--- src/rtl/mem_arbiter_if.sv ---
// ---------------------------------------------------------------------------
// mem_arbiter_if
//   Bundles the three requester handshakes (IF, LD, ST), the shared read-result
//   bus and the memory-controller request port used by mem_arbiter.
//   Modports:
//     master : arbiter view. It takes requests and controller completions and
//              drives the done pulses, rd_data and the mc_* request.
//     slave  : environment view (front ends + memory controller), the mirror
//              image of master.
//   Signals:
//     if_valid/if_addr/if_done           instruction-fetch requester
//     ld_valid/ld_addr/ld_done           data-load requester
//     st_valid/st_addr/st_data/st_done   data-store requester
//     rd_data                            result of the last read transaction
//     mc_valid/mc_addr/mc_wdata/mc_wr    request to the memory controller
//     mc_ready/mc_res                    completion and read data from controller
// ---------------------------------------------------------------------------
interface mem_arbiter_if;
   localparam int unsigned AW = 32;
   localparam int unsigned DW = 32;

   logic          if_valid;
   logic [AW-1:0] if_addr;
   logic          if_done;

   logic          ld_valid;
   logic [AW-1:0] ld_addr;
   logic          ld_done;

   logic          st_valid;
   logic [AW-1:0] st_addr;
   logic [DW-1:0] st_data;
   logic          st_done;

   logic [DW-1:0] rd_data;

   logic          mc_valid;
   logic [AW-1:0] mc_addr;
   logic [DW-1:0] mc_wdata;
   logic          mc_wr;
   logic          mc_ready;
   logic [DW-1:0] mc_res;

   modport master (
      input  if_valid, if_addr,
      input  ld_valid, ld_addr,
      input  st_valid, st_addr, st_data,
      input  mc_ready, mc_res,
      output if_done, ld_done, st_done,
      output rd_data,
      output mc_valid, mc_addr, mc_wdata, mc_wr
   );

   modport slave (
      output if_valid, if_addr,
      output ld_valid, ld_addr,
      output st_valid, st_addr, st_data,
      output mc_ready, mc_res,
      input  if_done, ld_done, st_done,
      input  rd_data,
      input  mc_valid, mc_addr, mc_wdata, mc_wr
   );
endinterface

--- src/rtl/mem_arbiter.sv ---
// ---------------------------------------------------------------------------
// mem_arbiter
//   Shares the single word-wide memory-controller request port between
//   instruction fetch (IF), data load (LD) and data store (ST).
//   Data ports have priority over IF and alternate between LD and ST. A
//   starvation counter forces an IF grant after STARVE_LIMIT consecutive data
//   grants while IF was waiting. Only one transaction is in flight; its
//   address and data are latched at grant.
//   Ports:
//     clk_in    system clock
//     rst_n_in  asynchronous active-low reset
//     rdy_in    global ready; low freezes every register
//     flush_in  pipeline flush; blocks a new IF grant and kills an IF in flight
//     bus       mem_arbiter_if.master (requesters, rd_data, controller port)
//   Every output is driven straight from a register.
// ---------------------------------------------------------------------------
module mem_arbiter #(
   parameter int unsigned STARVE_LIMIT = 4
) (
   input  logic           clk_in,
   input  logic           rst_n_in,
   input  logic           rdy_in,
   input  logic           flush_in,
   mem_arbiter_if.master  bus
);

   localparam int unsigned AW = 32;
   localparam int unsigned DW = 32;
   localparam int unsigned CW = 4;

   typedef enum logic [1:0] {
      S_IDLE = 2'd0,
      S_BUSY = 2'd1,
      S_RESP = 2'd2
   } state_t;

   typedef enum logic [1:0] {
      OWN_IF = 2'd0,
      OWN_LD = 2'd1,
      OWN_ST = 2'd2
   } owner_t;

   state_t        state_q,      state_d;
   owner_t        owner_q,      owner_d;
   logic          kill_q,       kill_d;
   logic          last_st_q,    last_st_d;
   logic [CW-1:0] starve_cnt_q, starve_cnt_d;

   logic          mc_valid_q,   mc_valid_d;
   logic [AW-1:0] mc_addr_q,    mc_addr_d;
   logic [DW-1:0] mc_wdata_q,   mc_wdata_d;
   logic          mc_wr_q,      mc_wr_d;
   logic [DW-1:0] rd_data_q,    rd_data_d;
   logic          if_done_q,    if_done_d;
   logic          ld_done_q,    ld_done_d;
   logic          st_done_q,    st_done_d;

   logic          if_req_c;
   logic          starved_c;
   logic          gnt_if_c;
   logic          gnt_ld_c;
   logic          gnt_st_c;
   logic          gnt_any_c;

   // Arbitration over this cycle's requests (only acted on in IDLE).
   always_comb begin
      gnt_if_c  = 1'b0;
      gnt_ld_c  = 1'b0;
      gnt_st_c  = 1'b0;
      // A fetch that is being flushed this very cycle is already stale.
      if_req_c  = bus.if_valid && !flush_in;
      starved_c = (starve_cnt_q == CW'(STARVE_LIMIT));

      if (if_req_c && starved_c) begin
         gnt_if_c = 1'b1;
      end else if (bus.ld_valid && bus.st_valid) begin
         // Both data ports waiting: serve the one that did not go last.
         gnt_ld_c = last_st_q;
         gnt_st_c = !last_st_q;
      end else if (bus.ld_valid) begin
         gnt_ld_c = 1'b1;
      end else if (bus.st_valid) begin
         gnt_st_c = 1'b1;
      end else if (if_req_c) begin
         gnt_if_c = 1'b1;
      end
      gnt_any_c = gnt_if_c || gnt_ld_c || gnt_st_c;
   end

   // Next-state and registered-output logic.
   always_comb begin
      state_d      = state_q;
      owner_d      = owner_q;
      kill_d       = kill_q;
      last_st_d    = last_st_q;
      starve_cnt_d = starve_cnt_q;
      mc_valid_d   = mc_valid_q;
      mc_addr_d    = mc_addr_q;
      mc_wdata_d   = mc_wdata_q;
      mc_wr_d      = mc_wr_q;
      rd_data_d    = rd_data_q;
      if_done_d    = if_done_q;
      ld_done_d    = ld_done_q;
      st_done_d    = st_done_q;

      // With rdy_in low everything simply holds its value.
      if (rdy_in) begin
         unique case (state_q)
            S_IDLE: begin
               if (!bus.if_valid || gnt_if_c) begin
                  starve_cnt_d = '0;
               end else if ((gnt_ld_c || gnt_st_c) && !starved_c) begin
                  starve_cnt_d = starve_cnt_q + CW'(1);
               end

               if (gnt_any_c) begin
                  state_d    = S_BUSY;
                  mc_valid_d = 1'b1;
                  mc_wr_d    = gnt_st_c;
                  mc_wdata_d = gnt_st_c ? bus.st_data : '0;
                  if (gnt_if_c) begin
                     owner_d   = OWN_IF;
                     mc_addr_d = bus.if_addr;
                  end else if (gnt_ld_c) begin
                     owner_d   = OWN_LD;
                     mc_addr_d = bus.ld_addr;
                     last_st_d = 1'b0;
                  end else begin
                     owner_d   = OWN_ST;
                     mc_addr_d = bus.st_addr;
                     last_st_d = 1'b1;
                  end
               end
            end

            S_BUSY: begin
               if (flush_in && owner_q == OWN_IF) begin
                  kill_d = 1'b1;
               end
               // The controller cannot abort, so a killed fetch still
               // completes and still updates rd_data; only if_done is lost.
               if (bus.mc_ready) begin
                  state_d    = S_RESP;
                  mc_valid_d = 1'b0;
                  if (!mc_wr_q) begin
                     rd_data_d = bus.mc_res;
                  end
                  unique case (owner_q)
                     OWN_IF:  if_done_d = !(kill_q || flush_in);
                     OWN_LD:  ld_done_d = 1'b1;
                     OWN_ST:  st_done_d = 1'b1;
                     default: ;
                  endcase
               end
            end

            S_RESP: begin
               state_d   = S_IDLE;
               kill_d    = 1'b0;
               if_done_d = 1'b0;
               ld_done_d = 1'b0;
               st_done_d = 1'b0;
            end

            default: begin
               state_d    = S_IDLE;
               kill_d     = 1'b0;
               mc_valid_d = 1'b0;
               if_done_d  = 1'b0;
               ld_done_d  = 1'b0;
               st_done_d  = 1'b0;
            end
         endcase
      end
   end

   // State register.
   always_ff @(posedge clk_in or negedge rst_n_in) begin
      if (!rst_n_in) begin
         state_q      <= S_IDLE;
         owner_q      <= OWN_IF;
         kill_q       <= 1'b0;
         last_st_q    <= 1'b1;
         starve_cnt_q <= '0;
         mc_valid_q   <= 1'b0;
         mc_addr_q    <= '0;
         mc_wdata_q   <= '0;
         mc_wr_q      <= 1'b0;
         rd_data_q    <= '0;
         if_done_q    <= 1'b0;
         ld_done_q    <= 1'b0;
         st_done_q    <= 1'b0;
      end else begin
         state_q      <= state_d;
         owner_q      <= owner_d;
         kill_q       <= kill_d;
         last_st_q    <= last_st_d;
         starve_cnt_q <= starve_cnt_d;
         mc_valid_q   <= mc_valid_d;
         mc_addr_q    <= mc_addr_d;
         mc_wdata_q   <= mc_wdata_d;
         mc_wr_q      <= mc_wr_d;
         rd_data_q    <= rd_data_d;
         if_done_q    <= if_done_d;
         ld_done_q    <= ld_done_d;
         st_done_q    <= st_done_d;
      end
   end

   assign bus.mc_valid = mc_valid_q;
   assign bus.mc_addr  = mc_addr_q;
   assign bus.mc_wdata = mc_wdata_q;
   assign bus.mc_wr    = mc_wr_q;
   assign bus.rd_data  = rd_data_q;
   assign bus.if_done  = if_done_q;
   assign bus.ld_done  = ld_done_q;
   assign bus.st_done  = st_done_q;

   // Structural invariants of the handshake.
   a_done_onehot: assert property (@(posedge clk_in) disable iff (!rst_n_in)
      $onehot0({if_done_q, ld_done_q, st_done_q}));
   a_valid_busy: assert property (@(posedge clk_in) disable iff (!rst_n_in)
      mc_valid_q |-> (state_q == S_BUSY));

endmodule

--- src/flat_wrapper.sv ---
// flat-port wrapper written by rule: the top's interface ports become plain ports
module mem_arbiter_flat 
#(
   parameter int unsigned STARVE_LIMIT = 4
)
  (clk_in, rst_n_in, rdy_in, flush_in, bus_if_valid, bus_if_addr, bus_ld_valid, bus_ld_addr, bus_st_valid, bus_st_addr, bus_st_data, bus_mc_ready, bus_mc_res, bus_if_done, bus_ld_done, bus_st_done, bus_rd_data, bus_mc_valid, bus_mc_addr, bus_mc_wdata, bus_mc_wr);
  mem_arbiter_if bus_i ();
  input  logic clk_in;
  input  logic rst_n_in;
  input  logic rdy_in;
  input  logic flush_in;
  input wire logic [$bits(bus_i.if_valid)-1:0] bus_if_valid;
  input wire logic [$bits(bus_i.if_addr)-1:0] bus_if_addr;
  input wire logic [$bits(bus_i.ld_valid)-1:0] bus_ld_valid;
  input wire logic [$bits(bus_i.ld_addr)-1:0] bus_ld_addr;
  input wire logic [$bits(bus_i.st_valid)-1:0] bus_st_valid;
  input wire logic [$bits(bus_i.st_addr)-1:0] bus_st_addr;
  input wire logic [$bits(bus_i.st_data)-1:0] bus_st_data;
  input wire logic [$bits(bus_i.mc_ready)-1:0] bus_mc_ready;
  input wire logic [$bits(bus_i.mc_res)-1:0] bus_mc_res;
  output wire logic [$bits(bus_i.if_done)-1:0] bus_if_done;
  output wire logic [$bits(bus_i.ld_done)-1:0] bus_ld_done;
  output wire logic [$bits(bus_i.st_done)-1:0] bus_st_done;
  output wire logic [$bits(bus_i.rd_data)-1:0] bus_rd_data;
  output wire logic [$bits(bus_i.mc_valid)-1:0] bus_mc_valid;
  output wire logic [$bits(bus_i.mc_addr)-1:0] bus_mc_addr;
  output wire logic [$bits(bus_i.mc_wdata)-1:0] bus_mc_wdata;
  output wire logic [$bits(bus_i.mc_wr)-1:0] bus_mc_wr;
  assign bus_i.if_valid = bus_if_valid;
  assign bus_i.if_addr = bus_if_addr;
  assign bus_i.ld_valid = bus_ld_valid;
  assign bus_i.ld_addr = bus_ld_addr;
  assign bus_i.st_valid = bus_st_valid;
  assign bus_i.st_addr = bus_st_addr;
  assign bus_i.st_data = bus_st_data;
  assign bus_i.mc_ready = bus_mc_ready;
  assign bus_i.mc_res = bus_mc_res;
  assign bus_if_done = bus_i.if_done;
  assign bus_ld_done = bus_i.ld_done;
  assign bus_st_done = bus_i.st_done;
  assign bus_rd_data = bus_i.rd_data;
  assign bus_mc_valid = bus_i.mc_valid;
  assign bus_mc_addr = bus_i.mc_addr;
  assign bus_mc_wdata = bus_i.mc_wdata;
  assign bus_mc_wr = bus_i.mc_wr;
  mem_arbiter #(.STARVE_LIMIT(STARVE_LIMIT)) u_core (.clk_in(clk_in), .rst_n_in(rst_n_in), .rdy_in(rdy_in), .flush_in(flush_in), .bus(bus_i));
endmodule
--- config.mk ---
export PLATFORM = asap7
export DESIGN_NAME = mem_arbiter_flat
export DESIGN_NICKNAME = d
export VERILOG_FILES = /design/src/rtl/mem_arbiter_if.sv /design/src/rtl/mem_arbiter.sv /design/src/flat_wrapper.sv
export SDC_FILE = /design/constraint.sdc
export NUM_CORES = 1
export LEC_CHECK = 0
export ABC_AREA = 1
export BUFFER_PORTS_ARGS = -buffer_cell BUFx2_ASAP7_75t_R
export CAP_MARGIN = 20
export CORE_MARGIN = 2
export CORE_UTILIZATION = 35
export CORNER = TC
export DETAILED_ROUTE_END_ITERATION = 6
export PLACE_DENSITY_LB_ADDON = 0.12
export SLEW_MARGIN = 10
export SYNTH_ARGS = -nofsm -noshare
export SYNTH_HDL_FRONTEND = slang
export SYNTH_SLANG_ARGS = --single-unit
--- constraint.sdc ---
# times in ps, capacitances in fF
create_clock -name clk_in -period 355 [get_ports clk_in]
set_clock_uncertainty 10 [all_clocks]
set_input_delay 17.75 -clock clk_in [delete_from_list [all_inputs] [get_ports clk_in]]
set_output_delay 17.75 -clock clk_in [all_outputs]
set_load 1 [all_outputs]
==> results of run 1 <==
-- metal layers --
metal	track usage	part of all wire
M2	0.169	0.35
M3	0.149	0.46
M4	0.0324	0.10
M5	0.0445	0.081
M6	0	0
M7	0	0
-- area by class of cell --
class                           count  area, sq um  area share
Timing Repair Buffer              713         52.7       0.342
Clock buffer                       10         1.09     0.00710
Sequential cell                   111         42.1       0.273
Tie cell                          111         4.86      0.0315
Clock inverter                      5         1.01     0.00654
Multi-Input combinational cell    389         42.0       0.273
Tap cell                          120         3.50      0.0227
Inverter                          152         6.72      0.0437
-- worst min-delay path: stages --
cell and delay, ps:
BUFx2 15, BUFx2 18, OAI21x1 7, NAND2x1 9, AOI21x1 11, BUFx2 17
OAI21x1 8
-- worst max-delay path by stage --
stage | start | end | slack (ps)
detailed placement | u_core.state_q[1] | u_core.bus.mc_addr[6] | 33
CTS | u_core.starve_cnt_q[2] | u_core.bus.mc_addr[21] | 3
global placement | u_core.starve_cnt_q[2] | u_core.bus.mc_addr[31] | 33
global route | u_core.starve_cnt_q[3] | u_core.bus.mc_wdata[7] | -2
finish | u_core.starve_cnt_q[3] | u_core.bus.mc_wdata[14] | 12
floorplan | u_core.starve_cnt_q[2] | u_core.bus.mc_addr[10] | 13
-- repair_timing --
| action | in CTS | in global routing |
|---|---|---|
| setup buffers | 0 | 1 |
| hold buffers | 240 | 187 |
| endpoints found under the setup margin | 0 | 45 |
| resized for setup | 0 | 3 |
| hold endpoints to repair | 140 | 66 |
-- sequential cells by signal (all words and copies together) (netlist names) --
name                 count
u_core.kill_q            1
u_core.bus.st_done       1
u_core.bus.ld_done       1
u_core.last_st_q         1
u_core.starve_cnt_q      4
u_core.bus.rd_data      32
u_core.state_q           2
u_core.bus.if_done       1
u_core.bus.mc_valid      1
u_core.bus.mc_wdata     32
u_core.owner_q           2
u_core.bus.mc_wr         1
u_core.bus.mc_addr      32
-- power by group --
group / switching [W] / leakage [nW] / internal, W
registers: 0.000115 / 18.4 / 0.000606
clock network: 0.000137 / 2.13 / 0.0000673
logic: 0.000533 / 90.1 / 0.000578
total: 0.000786 / 111 / 0.00125
-- logic make-up (layout without fill, tap and decap cells) --
logic type,count (synthesis),count (layout),synth area share
AND/OR/NAND/NOR,197,197,0.211
flip-flops,111,111,0.448
XOR/XNOR,1,1,0.00171
buffers and inverters,193,880,0.105
other,1,111,0.000466
AO/OA/AOI/OAI,191,191,0.234
-- cell usage in the layout (no fill, tap or decap), types with 12 or more instances in the layout --
cell type | Yosys | final
OAI21x1 | 77 | 77
DFFASRHQNx1 | 111 | 111
OAI22x1 | 32 | 32
NAND3x1 | 32 | 32
INVx1 | 151 | 150
BUFx3 | 4 | 12
AOI21x1 | 35 | 35
AO21x1 | 43 | 42
BUFx2 | 35 | 694
NOR2x1 | 40 | 40
TIEHIx1 | 1 | 111
AND2x2 | 36 | 36
NAND2x1 | 78 | 78
-- per-stage QoR --
step | hold slack, ps | setup slack, ps | cell area (sq um) | setup TNS, ps | utilization
after floorplan | -18.9 | 13.0 | 98.7 | 0 | -
final | 2.43 | 11.7 | 154 | 0 | 0.583
after detailed placement | 28.1 | 33.2 | 121 | 0 | 0.456
after global routing | -0.767 | -2.11 | 154 | -9.75 | 0.583
after CTS | -33.1 | 2.89 | 140 | 0 | 0.531
after global placement | 28.3 | 33.1 | 121 | 0 | 0.456
==> metrics.cfg, run 1 <==
[yosys]
synth_cell_types=25
synth.top_cells.by_area=DFFASRHQNx1 45%, OAI21x1 9.6%, NAND2x1 7.3%
syn_area_sq_um=93.9
yosys-top-cells-count=151 x INVx1, 111 x DFFASRHQNx1, 78 x NAND2x1
async_flop_share=1.00
yosys.area.top_type=DFFASRHQNx1
synth_top_area_share=0.448
ys_seq_area_frac=0.448
synth_seq_cells=111
dominantRegCellSynth=DFFASRHQNx1
yosysMostFrequentCell=INVx1
synth_area_per_cell_sq_um=0.135
ys_warn_count=1
synthCells=694

[setup_path]
max_stage_delay_ps=73
crit_buf_inv=3
endpoint_kind=flip-flop
reg2reg_setup_slack_ps=12
critPathLaunchType=flip-flop
crit_slowest_cell=DFFASRHQNx1
path_cells=INVx1, NOR2x1, NAND2x1, AOI21x1, OAI21x1, NAND2x2, BUFx3, OAI22x1, BUFx2
crit_required_ps=397
critical_path.top_delay_family=buffers and inverters
crit_path_max_fanout=23
cp_num_cells=9
arrival_ps=386
r2r_start=u_core.starve_cnt_q[3]
rr_worst_depth=9
r2r_end=u_core.bus.mc_wdata[14]
criticalPathCategory=reg -> reg

[placed_design]
hpwl_microns=1990
portBuffers=268
placed_cells=1168
gp_congestion=0.533

[cts]
cts_buffer_depth=2
cts.sinks=111
cts_root_buf=BUFx4
clk_latency_ps=72
htree_levels=3
clk_pin_slew_ps=35
tritoncts=built
numCtsBuffers=9

[routing]
wl_m2_microns=1050
routedWlPerCell_microns=1.85
initialDrtViolationCount=175
wl_m4_microns=301
dr.pass1.iters=4
wirelength_microns=2980
vias=9119
ant_nets=0
wl_m3_microns=1380
drc=0
viasPerCell=5.66

[floorplan]
fp-row-count=60
dieArea_sq_um=415
dieWidth_microns=20.4
initial_utilization=0.355
dieHeight_microns=20.4
core_area_sq_um=264
design.portCount=269

[run]
maxCapViolCount=0

[sta]
slew_violations=0
rsz0062_at_grt=yes
relSlewSlack=0.466
hold_viol_final=0
tightest_slew_ps=171
setup_violations=0
min_period_over_period=0.967
max_freq_mhz=2910
period_needed_ps=343

[hold_path]
hp-class=in -> reg
timing.hold.worst_endpoint=u_core.bus.mc_addr[19]
min_from=bus_st_addr[19]
hold_depth=7

[global_route]
grt_max_degree=68
grt_pass1_vias=8010
grt-ovfl-total=0
gr-usage-all-layers=0.0799
grt_pass1_wl_microns=4240

[final_layout]
fill_cells=1504
fin_cells=1611
antenna_cells=0
nets=1655
synthToLayoutAreaGrowth_pct=63.9
final_layout_size_suffix_gt1_frac=0.518

[pwr]
worst_ir_drop_vdd_v=0.00757
total_power_w=0.00204
p_per_area_nw_per_um2=13200
leakage_nw=111

[outcome]
status=complete, no violations

No activity file was read; power rests on OpenSTA's default activity.
==> run 2: changes to the inputs <==
- CORE_UTILIZATION: 35 -> 33
- PLACE_DENSITY: not set -> 0.6
- PLACE_DENSITY_LB_ADDON: 0.12 -> not set
- clock period: 355 -> 324 ps (I/O delays scaled with it)
==> run 2 against run 1 <==
Effect of this change:
- final cell count up 3.8%
- maximum frequency up 6.5%
- sequential cell count unchanged
- core utilization down 0.71 points
- sequential share of layout area down 0.91 points
- non-clock buffer count up 59
- combinational power up 6%
==> metrics.cfg, run 2 (synthesized netlist as in run 1, its figures left out) <==
[floorplan]
dieArea_sq_um=436  ; +4.9%
dieHeight_microns=20.9  ; +2.4%
dieWidth_microns=20.9  ; +2.4%
design.portCount=269  ; unchanged
core_area_sq_um=277  ; +4.7%
fp-row-count=61  ; +1.7%
initial_utilization=0.340  ; -0.0159

[placed_design]
gp_congestion=0.549  ; +3.0%
hpwl_microns=2100  ; +5.2%
dpl_cell_area_sq_um=121  ; +0.68%
placed_cells=1173  ; +0.43%
portBuffers=268  ; unchanged
pre_cts_slack_ps=12.5  ; -20.6 ps

[sta]
max_freq_mhz=3100  ; +6.5%
timing.final.ws_setup_ps=1.82  ; -9.90 ps
relSlewSlack=0.490  ; +0.0235
hold_viol_final=0  ; unchanged
min_period_over_period=0.994  ; +0.0274
slew_violations=0  ; unchanged
setup_violations=0  ; unchanged
tightest_slew_ps=163  ; -7.51 ps
period_needed_ps=322  ; -21.1 ps

[final_layout]
mostFrequentLayoutCells=747 x BUFx2, 147 x INVx1, 111 x DFFASRHQNx1, 111 x TIEHIx1
fin_util=0.576  ; -0.00705
nets=1714  ; +3.6%
finalInstanceArea_sq_um=159  ; +3.4%
synthToLayoutAreaGrowth_pct=69.5
fin_cells=1673  ; +3.8%
final_layout_size_suffix_gt1_frac=0.540  ; +0.0219
mostFrequentLayoutCell=BUFx2
antenna_cells=0  ; unchanged
fill_cells=1400  ; -6.9%

[setup_path]
critPathLaunchType=flip-flop
endpoint_kind=flip-flop
arrival_ps=377  ; -8 ps
crit_path_max_fanout=67  ; +190%
crit_required_ps=379  ; -18 ps
reg2reg_setup_slack_ps=2  ; -10 ps
rr_worst_depth=7  ; -2
criticalPathCategory=reg -> reg

[cts]
clk_pin_slew_ps=36  ; about the same
cts_buffer_depth=2  ; unchanged
cts_root_buf=BUFx4
cts.sinks=111  ; unchanged
tritoncts=built
htree_levels=3  ; unchanged
clk_latency_ps=72  ; about the same
numCtsBuffers=9  ; unchanged

[global_route]
grt-ovfl-total=0  ; unchanged
gr-usage-all-layers=0.0785  ; -0.00146
grt_max_degree=68  ; unchanged
grt_pass1_vias=8028  ; +0.22%
grt_pass1_wl_microns=4360  ; +2.9%

[routing]
dr.pass1.iters=4  ; unchanged
ant_nets=0  ; unchanged
viasPerCell=5.75  ; +1.6%
drc=0  ; unchanged
routedWlPerCell_microns=1.91  ; +3.5%
initialDrtViolationCount=131  ; -25%
wirelength_microns=3200  ; +7.5%
vias=9621  ; +5.5%

[pwr]
worst_ir_drop_vdd_v=0.00541  ; -28%
leakage_nw=117  ; +5.8%
p_comb_frac=0.534  ; -0.012
intPower_w=0.00134  ; +6.8%
p_per_area_nw_per_um2=13900  ; +4.7%
p_clk_frac=0.107  ; +0.006
power.net_switching_w=0.000869  ; +11%
seqPwrFrac=0.359  ; +0.005
netSwitchingFraction=0.394  ; +0.00851

[hold_path]
hold_depth=7  ; unchanged
hp-class=in -> reg

[outcome]
status=complete, no violations

[run]
maxCapViolCount=0  ; unchanged

==> run 2: final cells by class <==
| cell class | instances | area, sq um | share of cell area |
|---|---|---|---|
| Timing Repair Buffer | 772 | 57.6 | 0.362 |
| Multi-Input combinational cell | 389 | 42.2 | 0.265 |
| Sequential cell | 111 | 42.1 | 0.264 |
| Inverter | 152 | 6.77 | 0.0425 |
| Tie cell | 111 | 4.86 | 0.0305 |
| Tap cell | 122 | 3.56 | 0.0223 |
| Clock buffer | 10 | 1.12 | 0.00705 |
| Clock inverter | 6 | 1.09 | 0.00687 |
==> run 2: layer usage <==
| layer | global-route usage | wire (microns) |
|---|---|---|
| M6 | 0 | 0 |
| M3 | 0.148 | 1530 |
| M7 | 0 | 0 |
| M4 | 0.0284 | 338 |
| M2 | 0.169 | 1090 |
| M5 | 0.0419 | 236 |
==> run 2: critical path, stage by stage, from the launching register on <==
cell,delay [ps]
DFFASRHQNx1,80
NAND2x1,30
NOR3x1,24
INVx1,14
NAND2x1,21
BUFx24,42
NAND3x1,44
OAI21x1,17
==> run 2: power by group through the flow <==
stage / logic [W] / registers, W / clock network (W)
after floorplan: 0.000656 / 0.000793 / 0
after global placement: 0.000985 / 0.000804 / 0
after detailed placement: 0.000990 / 0.000805 / 0
after CTS: 0.00111 / 0.000790 / 0.000239
after global routing: 0.00124 / 0.000802 / 0.000247
final: 0.00118 / 0.000791 / 0.000236
==> run 2: stage by stage <==
step	hold WS, ps	power (W)	setup TNS (ps)
after global routing	-0.378	0.00229	-1.99
after detailed placement	21.2	0.00179	0
final	0.259	0.00221	0
after global placement	20.7	0.00179	0
after floorplan	-20.5	0.00145	0
after CTS	-34.8	0.00214	0
==> run 2: repair_timing <==
item,CTS,global route
hold endpoints to repair,137,112
resized for setup,0,7
setup buffers,0,4
setup endpoints to repair,0,60
hold buffers,242,238
==> run 2: worst paths after layout <==
check	start	end
min in group asynchronous	rst_n_in	u_core.bus.mc_addr[7]
min	bus_st_addr[11]	u_core.bus.mc_addr[11]
min reg2reg	u_core.bus.mc_wdata[19]	u_core.bus.mc_wdata[19]
max in group asynchronous	rst_n_in	u_core.last_st_q
max	u_core.starve_cnt_q[0]	u_core.bus.mc_addr[1]
max reg2reg	u_core.starve_cnt_q[0]	u_core.bus.mc_addr[1]
==> run 3: changes to the inputs <==
- RECOVER_POWER: not set -> 50
==> run 3 against run 2 <==
Effect of this change:
- via count rose by 0.18%
- final cell count did not move
- non-clock buffer count did not move
- first-iteration DRC count fell by 1.5%
- sequential power barely moved
- critical path type unchanged
==> metrics.cfg, run 3 (synthesized netlist as in run 1, its figures left out) <==
[routing]
viasPerCell=5.76  ; +0.18%
ant_nets=0  ; unchanged
vias=9638  ; +0.18%
wirelength_microns=3200  ; unchanged
drc=0  ; unchanged
initialDrtViolationCount=129  ; -1.5%
routedWlPerCell_microns=1.91  ; unchanged
dr.pass1.iters=4  ; unchanged

[sta]
slew_violations=0  ; unchanged
setup_violations=0  ; unchanged
hold_viol_final=0  ; unchanged
hold_slack_ps=0.210  ; -0.0492 ps
relSlewSlack=0.167  ; -0.323
timing.final.ws_setup_ps=0.521  ; -1.30 ps
max_freq_mhz=3090  ; -0.40%
tightest_slew_ps=267  ; +103 ps
period_needed_ps=323  ; +1.30 ps
min_period_over_period=0.998  ; +0.00400

[cts]
clk_pin_slew_ps=36  ; about the same
cts_buffer_depth=2  ; unchanged
cts_root_buf=BUFx4
clk_latency_ps=72  ; about the same
htree_levels=3  ; unchanged
cts.sinks=111  ; unchanged
tritoncts=built
numCtsBuffers=9  ; unchanged

[final_layout]
multi_input_area_sq_um=42.2  ; unchanged
mostFrequentLayoutCells=751 x BUFx2, 147 x INVx1, 111 x DFFASRHQNx1, 111 x TIEHIx1
synthToLayoutAreaGrowth_pct=69.3
fill_cells=1402  ; +0.14%
regArea_sq_um=42.1  ; unchanged
antenna_cells=0  ; unchanged
mostFrequentLayoutCell=BUFx2
nets=1714  ; unchanged
final_layout_size_suffix_gt1_frac=0.540  ; unchanged

[global_route]
grt_max_degree=68  ; unchanged
grt_pass1_vias=8028  ; unchanged
gr-usage-all-layers=0.0785  ; unchanged
grt-ovfl-total=0  ; unchanged
grt_pass1_wl_microns=4360  ; unchanged

[floorplan]
dieHeight_microns=20.9  ; unchanged
dieWidth_microns=20.9  ; unchanged
design.portCount=269  ; unchanged
initial_utilization=0.340  ; unchanged
dieArea_sq_um=436  ; unchanged
core_area_sq_um=277  ; unchanged
fp-row-count=61  ; unchanged

[pwr]
p_per_area_nw_per_um2=13900  ; about the same
leakage_nw=117  ; -0.29%
worst_ir_drop_vdd_v=0.00542  ; about the same

[placed_design]
portBuffers=268  ; unchanged
gp_congestion=0.549  ; unchanged
hpwl_microns=2100  ; unchanged
pre_cts_slack_ps=12.5  ; unchanged

[hold_path]
hp-class=in -> reg

[setup_path]
crit_required_ps=379  ; about the same
crit_path_frequent_cell=NAND2x1
criticalPathCategory=reg -> reg
crit_path_max_fanout=67  ; unchanged
crit_slowest_cell=DFFASRHQNx1
path_cells=NAND2x1, NOR3x1, INVx1, NAND2x1, BUFx24, NAND3x1, OAI21x1
arrival_ps=378  ; about the same
endpoint_kind=flip-flop
critPathLaunchType=flip-flop
max_stage_delay_ps=80  ; about the same

[run]
maxCapViolCount=0  ; unchanged

[outcome]
status=complete, no violations

## run 3: cell count changes in the layout (fill, tap and decap cells not counted)
cell    before  now
BUFx2      747  751
BUFx3       17   14
BUFx10       5    4
## run 3: timing repair
action	in CTS	in global routing
setup buffers	0	4
hold endpoints to repair	137	112
gates resized for setup	0	7
hold buffers	242	238
endpoints found under the setup margin	0	60
## run 3: area by class of cell
class | count | share of cell area
clock inverters | 6 | 0.00688
repair buffers | 772 | 0.361
tie cells | 111 | 0.0305
well taps | 122 | 0.0224
clock buffers | 10 | 0.00706
inverters | 152 | 0.0425
flip-flops and latches | 111 | 0.265
multi-input cells | 389 | 0.265
## run 3: path summary, 6_finish.rpt
| kind | start | to | slack [ps] | cells past startpoint |
|---|---|---|---|---|
| max | u_core.starve_cnt_q[0] | u_core.bus.mc_addr[1] | 0.5 | 7 |
| max in group asynchronous | rst_n_in | u_core.bus.mc_addr[18] | 172 | 6 |
| max reg2reg | u_core.starve_cnt_q[0] | u_core.bus.mc_addr[1] | 0.5 | 7 |
| min reg2reg | u_core.bus.mc_wdata[19] | u_core.bus.mc_wdata[19] | 44 | 1 |
| min in group asynchronous | rst_n_in | u_core.bus.rd_data[28] | 33 | 6 |
| min | bus_st_addr[11] | u_core.bus.mc_addr[11] | 0.2 | 7 |
## run 3: where the power goes
group / leakage (nW) / switching (W) / internal [W]
clock: 2.32 / 0.000158 / 0.0000779
sequential: 18.4 / 0.000128 / 0.000664
combinational: 96.0 / 0.000584 / 0.000593
## run 3: worst max-delay path: cells and delay by family, from the launching register on
kind | cells | cell delay, ps
and+or+nand+nor | 4 | 120
AOI/OAI and AO/OA | 1 | 17
buffers and inverters | 2 | 56
DFF | 1 | 80
## run 3: metrics by stage
step                std cells  total power, W  TNS, ps  area, sq um  utilization
detailed placement       1173         0.00179        0          121        0.439
global placement         1173         0.00179        0          121        0.439
global route             1673         0.00229    -1.99          159        0.575
floorplan                 804         0.00145        0         99.0            -
finish                   1673         0.00221        0          159        0.575
CTS                      1431         0.00214        0          141        0.511
## run 3: layer usage
metal | vias to the layer above | global-route usage | wire length [microns]
M7 | - | 0 | 0
M6 | 0 | 0 | 0
M5 | 2 | 0.0419 | 234
M4 | 172 | 0.0284 | 329
M3 | 623 | 0.148 | 1530
M2 | 5085 | 0.169 | 1110
M1 | 3756 | - | -
